`src/rtl/div_seq_pkg.sv`:
```
// Shared encodings and constants for the iterative divide sequencer.
// Imported by div_seq; ZeroWord is shared with the rest of the core.
package div_seq_pkg;

    typedef enum logic [1:0] {
        DIV_IDLE    = 2'b00,
        DIV_DIVZERO = 2'b01,
        DIV_ON      = 2'b10,
        DIV_END     = 2'b11
    } div_state_e;

    localparam logic DivStart          = 1'b1;
    localparam logic DivStop           = 1'b0;
    localparam logic DivResultReady    = 1'b1;
    localparam logic DivResultNotReady = 1'b0;

    localparam logic [31:0] ZeroWord = 32'h0000_0000;

endpackage

```
`src/rtl/div_seq.sv`:
```
// Radix-2 restoring divide sequencer for RV32M DIV/DIVU/REM/REMU.
// One quotient bit per cycle; result held until EX drops start_i.
module div_seq
    import div_seq_pkg::*;
#(
    parameter int WIDTH = 32
) (
    input  logic             clk,
    input  logic             rst,
    input  logic             start_i,
    input  logic             annul_i,
    input  logic             signed_i,
    input  logic             rem_i,
    input  logic [WIDTH-1:0] dividend_i,
    input  logic [WIDTH-1:0] divisor_i,
    output logic [WIDTH-1:0] result_o,
    output logic             ready_o,
    output logic             stallreq_o
);

    localparam int CW = $clog2(WIDTH + 1);

    div_state_e       state_q, state_d;
    logic [CW-1:0]    cnt_q, cnt_d;
    logic [WIDTH-1:0] quo_q, quo_d;
    logic [WIDTH-1:0] rem_q, rem_d;
    logic [WIDTH-1:0] dvs_q, dvs_d;
    logic             q_neg_q, q_neg_d;
    logic             r_neg_q, r_neg_d;
    logic             rem_sel_q, rem_sel_d;
    logic [WIDTH-1:0] result_q, result_d;
    logic             ready_q, ready_d;

    logic [WIDTH:0]   shifted;
    logic [WIDTH+1:0] diff;
    logic             ge;
    logic [WIDTH-1:0] step_rem;
    logic [WIDTH-1:0] step_quo;
    logic [WIDTH-1:0] dvd_abs;
    logic [WIDTH-1:0] dvs_abs;
    logic             dvd_neg;
    logic             dvs_neg;
    logic             unused_diff;

    // Borrow out of the widened subtract marks a negative trial remainder.
    assign shifted     = {rem_q, quo_q[WIDTH-1]};
    assign diff        = {1'b0, shifted} - {2'b00, dvs_q};
    assign ge          = ~diff[WIDTH+1];
    assign step_rem    = ge ? diff[WIDTH-1:0] : shifted[WIDTH-1:0];
    assign step_quo    = {quo_q[WIDTH-2:0], ge};
    assign unused_diff = diff[WIDTH];

    assign dvd_neg = signed_i & dividend_i[WIDTH-1];
    assign dvs_neg = signed_i & divisor_i[WIDTH-1];
    assign dvd_abs = dvd_neg ? -dividend_i : dividend_i;
    assign dvs_abs = dvs_neg ? -divisor_i : divisor_i;

    always_comb begin
        state_d   = state_q;
        cnt_d     = cnt_q;
        quo_d     = quo_q;
        rem_d     = rem_q;
        dvs_d     = dvs_q;
        q_neg_d   = q_neg_q;
        r_neg_d   = r_neg_q;
        rem_sel_d = rem_sel_q;
        result_d  = result_q;
        ready_d   = ready_q;
        unique case (state_q)
            DIV_IDLE: begin
                if (start_i == DivStart) begin
                    cnt_d     = '0;
                    rem_sel_d = rem_i;
                    if (divisor_i == '0) begin
                        state_d = DIV_DIVZERO;
                        quo_d   = dividend_i;
                    end else begin
                        state_d = DIV_ON;
                        quo_d   = dvd_abs;
                        dvs_d   = dvs_abs;
                        rem_d   = '0;
                        q_neg_d = dvd_neg ^ dvs_neg;
                        r_neg_d = dvd_neg;
                    end
                end
            end
            DIV_DIVZERO: begin
                state_d  = DIV_END;
                ready_d  = DivResultReady;
                result_d = rem_sel_q ? quo_q : '1;
            end
            DIV_ON: begin
                quo_d = step_quo;
                rem_d = step_rem;
                cnt_d = cnt_q + 1'b1;
                if (cnt_q == CW'(WIDTH - 1)) begin
                    state_d = DIV_END;
                    ready_d = DivResultReady;
                    if (rem_sel_q)
                        result_d = r_neg_q ? -step_rem : step_rem;
                    else
                        result_d = q_neg_q ? -step_quo : step_quo;
                end
            end
            DIV_END: begin
                if (start_i == DivStop) begin
                    state_d  = DIV_IDLE;
                    ready_d  = DivResultNotReady;
                    result_d = '0;
                end
            end
            default: state_d = DIV_IDLE;
        endcase
        // Flush wins over everything, including a held start_i.
        if (annul_i) begin
            state_d  = DIV_IDLE;
            cnt_d    = '0;
            ready_d  = DivResultNotReady;
            result_d = '0;
        end
    end

    always_ff @(posedge clk or posedge rst) begin
        if (rst) begin
            state_q   <= DIV_IDLE;
            cnt_q     <= '0;
            quo_q     <= '0;
            rem_q     <= '0;
            dvs_q     <= '0;
            q_neg_q   <= 1'b0;
            r_neg_q   <= 1'b0;
            rem_sel_q <= 1'b0;
            result_q  <= '0;
            ready_q   <= DivResultNotReady;
        end else begin
            state_q   <= state_d;
            cnt_q     <= cnt_d;
            quo_q     <= quo_d;
            rem_q     <= rem_d;
            dvs_q     <= dvs_d;
            q_neg_q   <= q_neg_d;
            r_neg_q   <= r_neg_d;
            rem_sel_q <= rem_sel_d;
            result_q  <= result_d;
            ready_q   <= ready_d;
        end
    end

    assign result_o   = result_q;
    assign ready_o    = ready_q;
    assign stallreq_o = start_i & ~ready_q & ~annul_i;

endmodule

```
`config.mk`:
```
export PLATFORM = asap7
export DESIGN_NAME = div_seq
export DESIGN_NICKNAME = d
export VERILOG_FILES = /design/src/rtl/div_seq_pkg.sv /design/src/rtl/div_seq.sv
export SDC_FILE = /design/constraint.sdc
export NUM_CORES = 1
export LEC_CHECK = 0
export BUFFER_PORTS_ARGS = -buffer_cell BUFx2_ASAP7_75t_R
export CORE_MARGIN = 1
export CORE_UTILIZATION = 32
export CORNER = WC
export DETAILED_ROUTE_END_ITERATION = 8
export PLACE_DENSITY = 0.6
export RECOVER_POWER = 25
export SLEW_MARGIN = 20
export SYNTH_ARGS = -nofsm -noshare
export SYNTH_HDL_FRONTEND = slang
export SYNTH_SLANG_ARGS = --single-unit
```
`constraint.sdc`:
```
# times in ps, capacitances in fF
create_clock -name clk -period 1030 [get_ports clk]
set_input_delay 103 -clock clk [delete_from_list [all_inputs] [get_ports clk]]
set_output_delay 103 -clock clk [all_outputs]
set_load 2 [all_outputs]
```
== Word level (Yosys, flattened, before mapping) ==
Cells that the tools add are included.
Storage, ports and cells
  flip-flop bits (word level): 140
  input port bits: 70
  output and inout bits: 34
  logic and storage cells: 76
Cells by class
  add/subtract/negate cells: 6
  equality and inequality tests: 9
  multiplexer cells: 30
  bitwise logic cells: 9
  reductions and logical operators: 12
Operator list (count)
  32-bit two-way mux: 14
  32-bit negation: 4
  32-bit case mux with 2 select lines: 2
  32-bit case mux with 3 select lines: 1
  33-bit by 32-bit subtractor with 34-bit output: 1
  32-bit zero test: 1
  6-bit two-way mux: 2
  6-bit case mux with 2 select lines: 1
  3-bit AND reduction: 4
  2-bit two-way mux: 5
  3-bit != test, second input constant: 3
  2-bit case mux with 4 select lines: 1
  6-bit by 1-bit adder with 6-bit output, second input constant: 1
  6-bit by 5-bit equality test with 1-bit output, second input constant: 1
  2-bit AND reduction: 3
  1-bit bitwise AND: 4
  2-bit equality test, second input constant: 2
  2-bit != test, second input constant: 2
  1-bit inverter: 4
  4-bit nonzero test: 1
  1-bit two-way mux: 3
  1-bit case mux with 3 select lines: 1
  3-bit nonzero test: 1
  2-bit by 1-bit equality test with 1-bit output, second input constant: 1
  other kinds (3): 3

== Logic depth before layout (Yosys ltp) ==
Gate-level depths: netlist of the first run.
  depth in word-level cells: 8
  mapped depth: 18
  gate-level depth less buffers: 15

== Worst setup path after synthesis of the first run ==
Ideal clock, no wire load.
  kind: input to register
  start point: in dividend_i[4]
  end point: reg quo_q[31]
  library setup time: 40.7 ps
  arrival time: 928.9 ps
  data required time: 989.3 ps
  setup slack: 60.4 ps
  cell stages on the path: 13
  buffers on the path: 0
  cells stage by stage: OR5x1 OR5x1 OR5x1 OR4x1 OR3x1 OR3x1 OR3x1 OR3x1 OR4x1 OR4x1 OA211x2 OR3x1 AOI22x1
On the way
  word-level cells in the longest chain between the ends: 5
RTL lines
  start: declaration: RTL line div_seq.sv:14  | input logic [WIDTH-1:0] dividend_i,
  32-bit negation: RTL line div_seq.sv:55  | assign dvd_abs = dvd_neg ? -dividend_i : dividend_i;
  32-bit two-way mux: RTL line div_seq.sv:55
  32-bit two-way mux: RTL line div_seq.sv:74  | if (divisor_i == '0) begin
  32-bit two-way mux: RTL line div_seq.sv:71  | if (start_i == DivStart) begin
  32-bit case mux with 2 select lines: RTL line div_seq.sv:69  | unique case (state_q)
  end signal: assignment: RTL line div_seq.sv:138  | quo_q <= quo_d;
  end: declaration: RTL line div_seq.sv:25  | logic [WIDTH-1:0] quo_q, quo_d;
Every way passes these cells. The select of a mux whose other input is x is not followed.
A chain may end at the register's enable or synchronous reset.

== Worst setup path after layout of the first run ==
  start point: reg rem_q[25]
  end point: reg result_q[25], in the netlist result_o[25]
On the way
  word-level cells in the longest chain between the ends: 8
  elaborated cells between the ends (all ways): 11
  those cells by class: 3 x add/sub; 7 x mux; 1 x bitwise
RTL lines
  start: declaration: RTL line div_seq.sv:26  | logic [WIDTH-1:0] rem_q, rem_d;
  start signal: assignment: RTL line div_seq.sv:139  | rem_q <= rem_d;
  33-bit by 32-bit subtractor with 34-bit output (*): RTL line div_seq.sv:47  | assign diff = {1'b0, shifted} - {2'b00, dvs_q};
  32-bit two-way mux or 1-bit inverter (tied branches): RTL line div_seq.sv:49, div_seq.sv:48
  32-bit negation, on equally long branches: RTL line div_seq.sv:100, div_seq.sv:102
  32-bit two-way mux, on equally long branches: RTL line div_seq.sv:100, div_seq.sv:102
  32-bit two-way mux (*): RTL line div_seq.sv:99  | if (rem_sel_q)
  32-bit two-way mux (*): RTL line div_seq.sv:96  | if (cnt_q == CW'(WIDTH - 1)) begin
  32-bit case mux with 3 select lines (*): RTL line div_seq.sv:69
  32-bit two-way mux (*): RTL line div_seq.sv:115  | if (annul_i) begin
  end signal: assignment: RTL line div_seq.sv:144  | result_q <= result_d;
  end: declaration: RTL line div_seq.sv:31  | logic [WIDTH-1:0] result_q, result_d;
Mark *: on every way between the ends. The rest lies on a longest branch, timed or not. The select of a mux whose other input is x is not followed.

==> impl_metrics.ini, run 1 <==
[worst_hold_path]
holdCritPathClass = input port to flop

[yosys]
synth_cell_types = 37
ys_ff_latch = 140
synth_warnings = 1
yosysMostFrequentCell = AO21x1
synth_top_area_cell = DFFASRHQNx1
synth-main-ff-cell = DFFASRHQNx1
synth_area_leaders = DFFASRHQNx1 (27%), XNOR2x2 (11%), AO21x1 (6.7%)
synth_seq_area_share_pct = 27.2
synth.top_cell.area_share_pct = 27.2
syn_avg_cell_area_um2 = 0.131
netlist_area_um2 = 195
synthTopCellsByCount = AO21x1 (150), DFFASRHQNx1 (140), XNOR2x2 (132)
synthCells = 1491
ys_async_sr_fraction_pct = 100

[critical_path]
critical-path-top-delay-family = simple AND/OR/NAND/NOR gates
critPathRequiredTime_ps = 1107
critPathBufInv = 0
crit_end = result_o[25]
critPathLaunch = rem_q[25]
reg2reg_depth = 13
setup.worst_path.start_class = flop
rrSetupSlack_ps = 46
end_kind = flop
cp_max_fo = 12
reg2reg_from = rem_q[25]
timing.rr.end = result_o[25]
path_cells = XNOR2x2, AND2x2, AND4x1, AND3x1, AND3x1, OR3x1, AND4x1, OA21x2, AND5x1, AO31x2, XNOR2x2, OA211x2, AOI21x1
critPathKind = flop to flop
cp_slowest_cell = DFFASRHQNx1
arrival_ps = 1061
critPathMaxStageDelay_ps = 115
path_depth = 13

[grt]
grtUsageTotal_pct = 8.50
grt_pass1_wl_mm = 7.54
grt_max_degree = 61
grt_pass1_vias = 13500
grt.overflow.total = 0

[layout]
multi_input_area_um2 = 131
antenna_cells = 0
regArea_um2 = 53.1
fill_cells = 2934
fin_nets = 1795
drive_gt1_share_pct = 40.1
syn2layout_area_growth_pct = 12.8
utilization_pct = 36.4

[drt]
wl_per_cell_um = 2.61
detail-route-antenna-nets = 0
drt_iter0_markers = 416
vias = 15200
via_per_inst = 7.92
wl_mm = 5.00
drc = 0
dr.pass1.iters = 6

[outcome]
status = complete, but fails checks
violations = slew limit

[sta]
min_period_over_period_pct = 95.6
setup_tns_ps = 0
setup_violations = 0
worst_pin_slew_ps = 538
hold_viol = 0
fin_crit_ps = 984
final_max_slew_viol_count = 145
slew-limit-headroom_pct = -68.2
rsz0062_at_grt = no
fin_skew_ps = 13.1
fmaxAchievable_ghz = 1.02

[clocking]
clkLatencyLatePin_ps = 121
clock-sinks = 140
root_buffer = BUFx8
clkTransAtPathRegs_ps = 19
cts_resized = 0
cts_buffer_depth = 2
htree_levels = 4
cts_made_buffers = 17
postCtsSetupBuffers = 0
cts_tree = done
cts_hold_buf = 0

[power]
p_sw_share_pct = 41.1
p_clk_share_pct = 18.7
ir_worst_vdd_v = 0.00175
p_comb_share_pct = 61.1
power_density_nw_per_um2 = 3950
p_int_w = 0.000510
switchingPower_w = 0.000357
seqPwrFrac_pct = 20.2
total_leakage_power_nw = 2300

[place]
dpl.hpwl_mm = 4.04
gp_congestion = 0.609
io_buffers = 103

[floorplan]
die_w_um = 26.7
die_h_um = 26.7
row_count = 91
ios = 104
core_area_um2 = 605
die-area_um2 = 712
initial_utilization_pct = 32.2

[job]
drv_cap = 0
cells by family after synthesis:
family / after synthesis / synth area share [%]
compound gates: 522 / 30.9
xor+xnor: 175 / 14.4
fa+ha+maj: 6 / 0.441
buf+inv: 196 / 5.77
flops: 140 / 27.2
other cells: 1 / 0.0224
simple gates: 451 / 21.3
sequential cells by signal, summed over array words and instances, names as in the netlist:
| signal | cells |
|---|---|
| cnt_q | 6 |
| dvs_q | 32 |
| q_neg_q | 1 |
| quo_q | 32 |
| r_neg_q | 1 |
| ready_o | 1 |
| rem_q | 32 |
| rem_sel_q | 1 |
| result_o | 32 |
| state_q | 2 |
cells in the final DEF (no fill, tap or decap), types with 57 or more instances in the layout:
| cell | count |
|---|---|
| AND2x2 | 92 |
| AND3x1 | 57 |
| AO21x1 | 149 |
| BUFx2 | 149 |
| DFFASRHQNx1 | 140 |
| INVx1 | 103 |
| NAND2x1 | 95 |
| OA21x2 | 113 |
| OAI22x1 | 59 |
| OR3x1 | 62 |
| TIEHIx1 | 140 |
| XNOR2x2 | 132 |
worst min path at each step:
stage | startpoint | to | cells past startpoint
3_5_place_dp | cnt_q[5] | cnt_q[5] | 1
6_report | divisor_i[0] | dvs_q[0] | 2
4_1_cts | rst | dvs_q[25] | 2
3_3_place_gp | cnt_q[5] | cnt_q[5] | 1
5_1_grt | divisor_i[0] | dvs_q[0] | 2
2_1_floorplan | result_o[0] | result_o[0] | 1
stage by stage:
step | hold WS (ps) | cell area (um^2) | setup WS, ps | power (W) | std cells
floorplan | 79.0 | 201 | 60.4 | 0.000620 | 1630
global placement | 81.4 | 212 | 35.1 | 0.000702 | 1883
detailed placement | 81.8 | 213 | 31.0 | 0.000706 | 1885
CTS | 16.3 | 220 | 62.7 | 0.000871 | 1916
global route | 20.1 | 220 | 26.1 | 0.000901 | 1918
finish | 26.4 | 220 | 45.6 | 0.000870 | 1918
per-layer routing:
layer	wire length, um	track usage (%)	vias to the layer above
M1	-	-	5672
M2	2030	20.1	8623
M3	2440	16.8	791
M4	427	2.80	101
M5	107	1.85	0
M6	0	0	0
M7	0	0	-
power groups by stage:
stage | registers (W) | clock network (W) | logic, W
floorplan | 0.000169 | 0 | 0.000451
global placement | 0.000177 | 0 | 0.000525
detailed placement | 0.000178 | 0 | 0.000529
CTS | 0.000176 | 0.000165 | 0.000530
global route | 0.000178 | 0.000170 | 0.000553
finish | 0.000176 | 0.000163 | 0.000531
final cells by class:
cell class / count / area share (%)
multi-input combinational: 1154 / 59.4
sequential: 140 / 24.1
timing repair buffer: 167 / 6.04
clock buffer: 23 / 2.86
tie: 140 / 2.78
tap: 182 / 2.41
inverter: 104 / 2.07
clock inverter: 8 / 0.318
Note: power is estimated with default switching activity, not from simulation.
==> run 2, diff against run 1 <==
- CORE_UTILIZATION: 32 -> 62
- MAX_ROUTING_LAYER: default -> M5
- PLACE_DENSITY: 0.6 -> 0.93
==> run 2 against run 1 <==
The flow now finishes without violations; critical path depth rose by 1; combinational power fell by 0.8%; setup slack got worse by 9.3 ps; highest routed layer unchanged; largest cell class unchanged; die area fell by 45%; clock power fell by 25%; cell count fell by 3.4%; core utilization rose by 33 points; clock skew fell by 3.6 ps.
==> impl_metrics.ini, run 2 (synthesis results as in run 1) <==
[outcome]
status = finished, final reports clean

[layout]
fin_nets = 1780
regArea_um2 = 53.1
syn2layout_area_growth_pct = 10.6
fill_cells = 1473
fin_cells = 1852
utilization_pct = 69.4
final_common_cell = AO21x1
drive_gt1_share_pct = 39.7
antenna_cells = 0
final_cell_mix = AO21x1 (149), BUFx2 (141), DFFASRHQNx1 (140), TIEHIx1 (140), XNOR2x2 (132)
multi_input_area_um2 = 131

[drt]
drc = 0
m3_length_mm = 2.32
wl_m2_mm = 1.45
dr.pass1.iters = 4
detail-route-antenna-nets = 0
wl_per_cell_um = 2.44
vias = 15500
wl_m4_um = 608
drt_iter0_markers = 517
via_per_inst = 8.37
wl_mm = 4.51

[power]
p_int_w = 0.000470
ir_worst_vdd_v = 0.00201
switchingPower_w = 0.000355
p_clk_share_pct = 14.9
p_comb_share_pct = 63.7
total_leakage_power_nw = 2230
seqPwrFrac_pct = 21.4
p_sw_share_pct = 42.9
finalPower_w = 0.000827
power_density_nw_per_um2 = 3840

[clocking]
clkTransAtPathRegs_ps = 25
cts_made_buffers = 17
clock-sinks = 140
postCtsSetupBuffers = 0
htree_levels = 4
clkLatencyLatePin_ps = 130
cts_buffer_depth = 2
cts_tree = done
root_buffer = BUFx4

[critical_path]
end_kind = flop
arrival_ps = 1083
setup.worst_path.start_class = flop
critPathRequiredTime_ps = 1119
cp_max_fo = 20
critPathKind = flop to flop

[sta]
final_max_slew_viol_count = 0
worst_pin_slew_ps = 246
fmaxAchievable_ghz = 1.01
fin_skew_ps = 9.40
setup_tns_ps = 0
fin_crit_ps = 994
min_period_over_period_pct = 96.5
hold_viol = 0
rsz0062_at_grt = no
slew-limit-headroom_pct = 23.2
setup_violations = 0

[floorplan]
core_area_um2 = 311
die_w_um = 19.7
die_h_um = 19.7
row_count = 65
ios = 104
die-area_um2 = 390
initial_utilization_pct = 62.8

[grt]
grt_pass1_wl_mm = 7.04
grtUsageTotal_pct = 18.1
grt_pass1_vias = 13800
grt_max_degree = 65
grt.overflow.total = 0

[place]
place_inst = 1815
gp_congestion = 0.721
io_buffers = 103
dpl.hpwl_mm = 3.49

[job]
drv_cap = 0

[worst_hold_path]
holdCritPathClass = input port to flop
## run 2: through the flow
stage / cell area [um^2] / hold WS [ps] / worst slack, ps
after floorplan: 201 / 79.0 / 60.4
after global placement: 210 / 82.5 / 32.3
after detailed placement: 210 / 83.7 / 20.5
after CTS: 215 / 15.0 / 51.4
after global routing: 216 / 10.5 / 25.1
final: 216 / 17.0 / 36.3
## run 2: what timing repair did
item | CTS | global route
hold buffers | 0 | 1
endpoints found under the hold margin | 0 | 11
endpoints found under the setup margin | 0 | 0
gates resized for setup | 0 | 0
## run 2: power groups by stage
stage | registers (W) | clock network (W) | logic [W]
3_3_place_gp | 0.000177 | 0 | 0.000508
3_5_place_dp | 0.000178 | 0 | 0.000517
2_1_floorplan | 0.000169 | 0 | 0.000451
6_report | 0.000177 | 0.000123 | 0.000527
5_1_grt | 0.000179 | 0.000127 | 0.000543
4_1_cts | 0.000176 | 0.000123 | 0.000519
## run 2: final timing paths
check                               end  cells past startpoint          from  slack (ps)
hold reg to reg                cnt_q[5]                      1      cnt_q[5]          83
setup / recovery           result_o[25]                     14      dvs_q[4]          36
min in group asynchronous   result_o[3]                      3           rst          46
hold / removal                 dvs_q[0]                      2  divisor_i[0]          17
max in group asynchronous     dvs_q[10]                      6           rst         499
setup reg to reg           result_o[25]                     14      dvs_q[4]          36
## run 2: area by class of cell
type,instances,share of cell area [%]
clock buffers,19,1.75
clock inverters,13,0.791
inverters,104,2.12
multi-input cells,1154,60.6
flip-flops and latches,140,24.6
well taps,130,1.76
tie cells,140,2.84
repair buffers,152,5.52
## run 2: routing by layer
metal | part of all wire, % | vias to the layer above | GRT usage [%]
M5 | 2.9 | 0 | 3.03
M6 | 0 | 0 | -
M1 | - | 5643 | -
M2 | 32 | 8409 | 32.7
M7 | 0 | - | -
M3 | 51 | 1306 | 29.0
M4 | 13 | 143 | 2.85
## run 2: critical path, stage by stage (launching register included)
cell	delay, ps
DFFASRHQNx1	110
XNOR2x2	74
OA211x2	56
OA31x2	55
OR4x1	92
NAND3x1	71
AND3x1	71
BUFx6f	50
AO221x1	56
OA21x2	49
AND5x1	94
AO31x2	46
XNOR2x2	54
OA211x2	51
AOI21x1	20
==> run 3, diff against run 2 <==
- ABC_AREA: default -> 1
- CORE_UTILIZATION: 62 -> 63
- PLACE_DENSITY: 0.93 -> 0.94
==> run 3 against run 2 <==
The flow now finishes with violations (slew limit); final area increased by 11%; register-to-register slack improved by 37 ps; first-iteration DRC count decreased by 9.7%; area after synthesis increased by 14%; sequential share of layout area decreased by 2.4 points; cell count increased by 23%; clock skew decreased by 0.90 ps; die area increased by 11%; synthesized cell count increased by 30%; largest cell class unchanged; highest routed layer unchanged.
==> impl_metrics.ini, run 3 <==
[outcome]
status = complete, but fails checks
violations = slew limit

[layout]
final_cell_mix = INVx1 (283), NOR2x1 (237), NAND2x1 (226)
multi_input_area_um2 = 147
fin_area_um2 = 239
final_common_cell = INVx1
fin_nets = 2192
regArea_um2 = 53.1
fill_cells = 1559
drive_gt1_share_pct = 21.6
syn2layout_area_growth_pct = 7.50
antenna_cells = 0
utilization_pct = 68.5

[yosys]
syn_avg_cell_area_um2 = 0.114
synth.top_cell.area_share_pct = 23.9
synth_simple_gate_area_share_pct = 28.8
netlist_area_um2 = 222
synth_cell_types = 41
synthTopCellsByCount = INVx1 (286), NOR2x1 (237), NAND2x1 (226)
synth-main-ff-cell = DFFASRHQNx1
synth_warnings = 1
synth_xor_area_share_pct = 9.12
synth_comb_area_leader = simple AND/OR/NAND/NOR gates
synthAdderAreaFrac_pct = 0.210
ys_async_sr_fraction_pct = 100
synth_seq_area_share_pct = 23.9
ys_ff_latch = 140
synth_top_area_cell = DFFASRHQNx1
yosysMostFrequentCell = INVx1
synthCells = 1945
synth_area_leaders = DFFASRHQNx1 (24%), NOR2x1 (9.3%), NAND2x1 (8.9%)
synth-compound-area-share_pct = 27.9

[floorplan]
initial_utilization_pct = 63.7
ios = 104
row_count = 69
die_h_um = 20.8
die-area_um2 = 432
die_w_um = 20.8
core_area_um2 = 349

[critical_path]
critical-path-top-delay-family = simple AND/OR/NAND/NOR gates
timing.rr.end = result_o[12]
critPathMaxStageDelay_ps = 114
setup.worst_path.start_class = flop
critPathRequiredTime_ps = 1120
path_cells = INVx1, NAND2x1, NAND2x2, NOR2x2, NAND2x2, NOR2x1, INVx1, OAI21x1, AOI21x1, BUFx5, NAND2x1, OAI21x1, NOR2x2, NAND2x2, NOR2x2, AOI21x1, INVx2, NAND2x1, AND3x1, OAI21x1, AOI22x1
end_kind = flop
rrSetupSlack_ps = 73
critPathKind = flop to flop
reg2reg_from = rem_q[13]
reg2reg_depth = 21
critPathBufInv = 4
arrival_ps = 1047
cp_slowest_cell = DFFASRHQNx1
cp_max_fo = 17

[clocking]
htree_levels = 4
root_buffer = BUFx4
clkTransAtPathRegs_ps = 23
cts_buffer_depth = 2
postCtsSetupBuffers = 0
clkLatencyLatePin_ps = 131
cts_made_buffers = 17
cts_resized = 0
cts_hold_buf = 0
cts_tree = done
clock-sinks = 140

[drt]
detail-route-antenna-nets = 0
wl_mm = 5.07
vias = 17400
drc = 0
via_per_inst = 7.66
wl_per_cell_um = 2.23
drt_iter0_markers = 467
dr.pass1.iters = 4

[worst_hold_path]
whs_endpoint = rem_sel_q
hold_depth = 2
min-delay-start = rem_i
holdCritPathClass = input port to flop

[grt]
grt_use_m3_pct = 30.2
grt_pass1_vias = 15600
busiest_layer = M2
grt_pass1_wl_mm = 7.90
grt.overflow.total = 0
use_m4_pct = 3.48
grtUsageTotal_pct = 18.4
m2_usage_pct = 31.7
grt_max_degree = 93

[place]
io_buffers = 103
gp_congestion = 0.736
dpl.hpwl_mm = 4.01
place_area_um2 = 233

[sta]
final_max_slew_viol_count = 50
fin_skew_ps = 8.51
rsz0062_at_grt = no
fin_crit_ps = 957
fmaxAchievable_ghz = 1.05
hold_viol = 0
slew-limit-headroom_pct = -112
worst_pin_slew_ps = 680
min_period_over_period_pct = 92.9
setup_tns_ps = 0
setup_violations = 0

[job]
drv_cap = 0
run 3: cell types whose count changed after synthesis, sizes merged, moves of 23 or more:
cell / previous run / this run
AOI21: 24 / 117
OR2: 41 / 1
OR3: 62 / 29
OAI21: 36 / 166
OAI22: 59 / 6
XOR2: 43 / 97
OA21: 113 / 64
NAND2: 95 / 249
XNOR2: 132 / 29
INV: 104 / 299
OA211: 50 / 0
AND2: 92 / 60
NOR2: 20 / 247
AND4: 33 / 10
run 3: cell type report:
class                           instances  share of cell area, %
Multi-Input combinational cell       1393                   61.5
Sequential cell                       140                   22.2
Inverter                              299                   5.58
Timing Repair Buffer                  130                   4.35
Tie cell                              140                   2.56
Clock buffer                           21                   1.74
Tap cell                              138                   1.68
Clock inverter                         11                  0.415
run 3: logic make-up after synthesis:
family	count (synthesis)
other	1
buffers and inverters	411
adders and majority gates	3
xor gates and xnor gates	126
and+or+nand+nor	689
AOI/OAI and AO/OA	575
DFF	140
run 3: worst register-to-register path, stage delays in order, from the launching register on:
cell         delay [ps]
DFFASRHQNx1         114
INVx1                40
NAND2x1              39
NAND2x2              41
NOR2x2               33
NAND2x2              32
NOR2x1               37
INVx1                30
OAI21x1              21
AOI21x1              69
BUFx5                89
NAND2x1              40
OAI21x1              31
NOR2x2               61
NAND2x2              40
NOR2x2               32
AOI21x1              38
INVx2                24
NAND2x1              20
AND3x1               41
OAI21x1              17
AOI22x1              28
run 3: how the worst max path moves through the flow:
stage / from / to / cells after the start
floorplan: rem_q[24] / result_o[22] / 21
global placement: rem_q[13] / result_o[21] / 21
detailed placement: rem_q[13] / result_o[25] / 22
CTS: rem_q[13] / result_o[25] / 22
global route: dvs_q[27] / result_o[21] / 21
finish: rem_q[13] / result_o[12] / 21
run 3: metrics by stage:
step	hold slack, ps	instances	worst slack, ps
6_report	6.66	2272	73.4
4_1_cts	1.14	2266	95.9
3_3_place_gp	82.1	2234	132
5_1_grt	0.523	2272	51.4
3_5_place_dp	84.1	2234	102
2_1_floorplan	79.6	2084	239
run 3: layer usage:
metal | share of wire (%) | routed length (um) | vias up
M1 | - | - | 6468
M2 | 30 | 1520 | 9211
M3 | 52 | 2640 | 1548
M4 | 15 | 761 | 186
M5 | 3.0 | 154 | 0
M6 | 0 | 0 | 0
M7 | 0 | 0 | -
Power of run 3 is left out: the tool's default activity adds up to more than one toggle a clock period on the data nets, which glitch-free logic cannot reach.
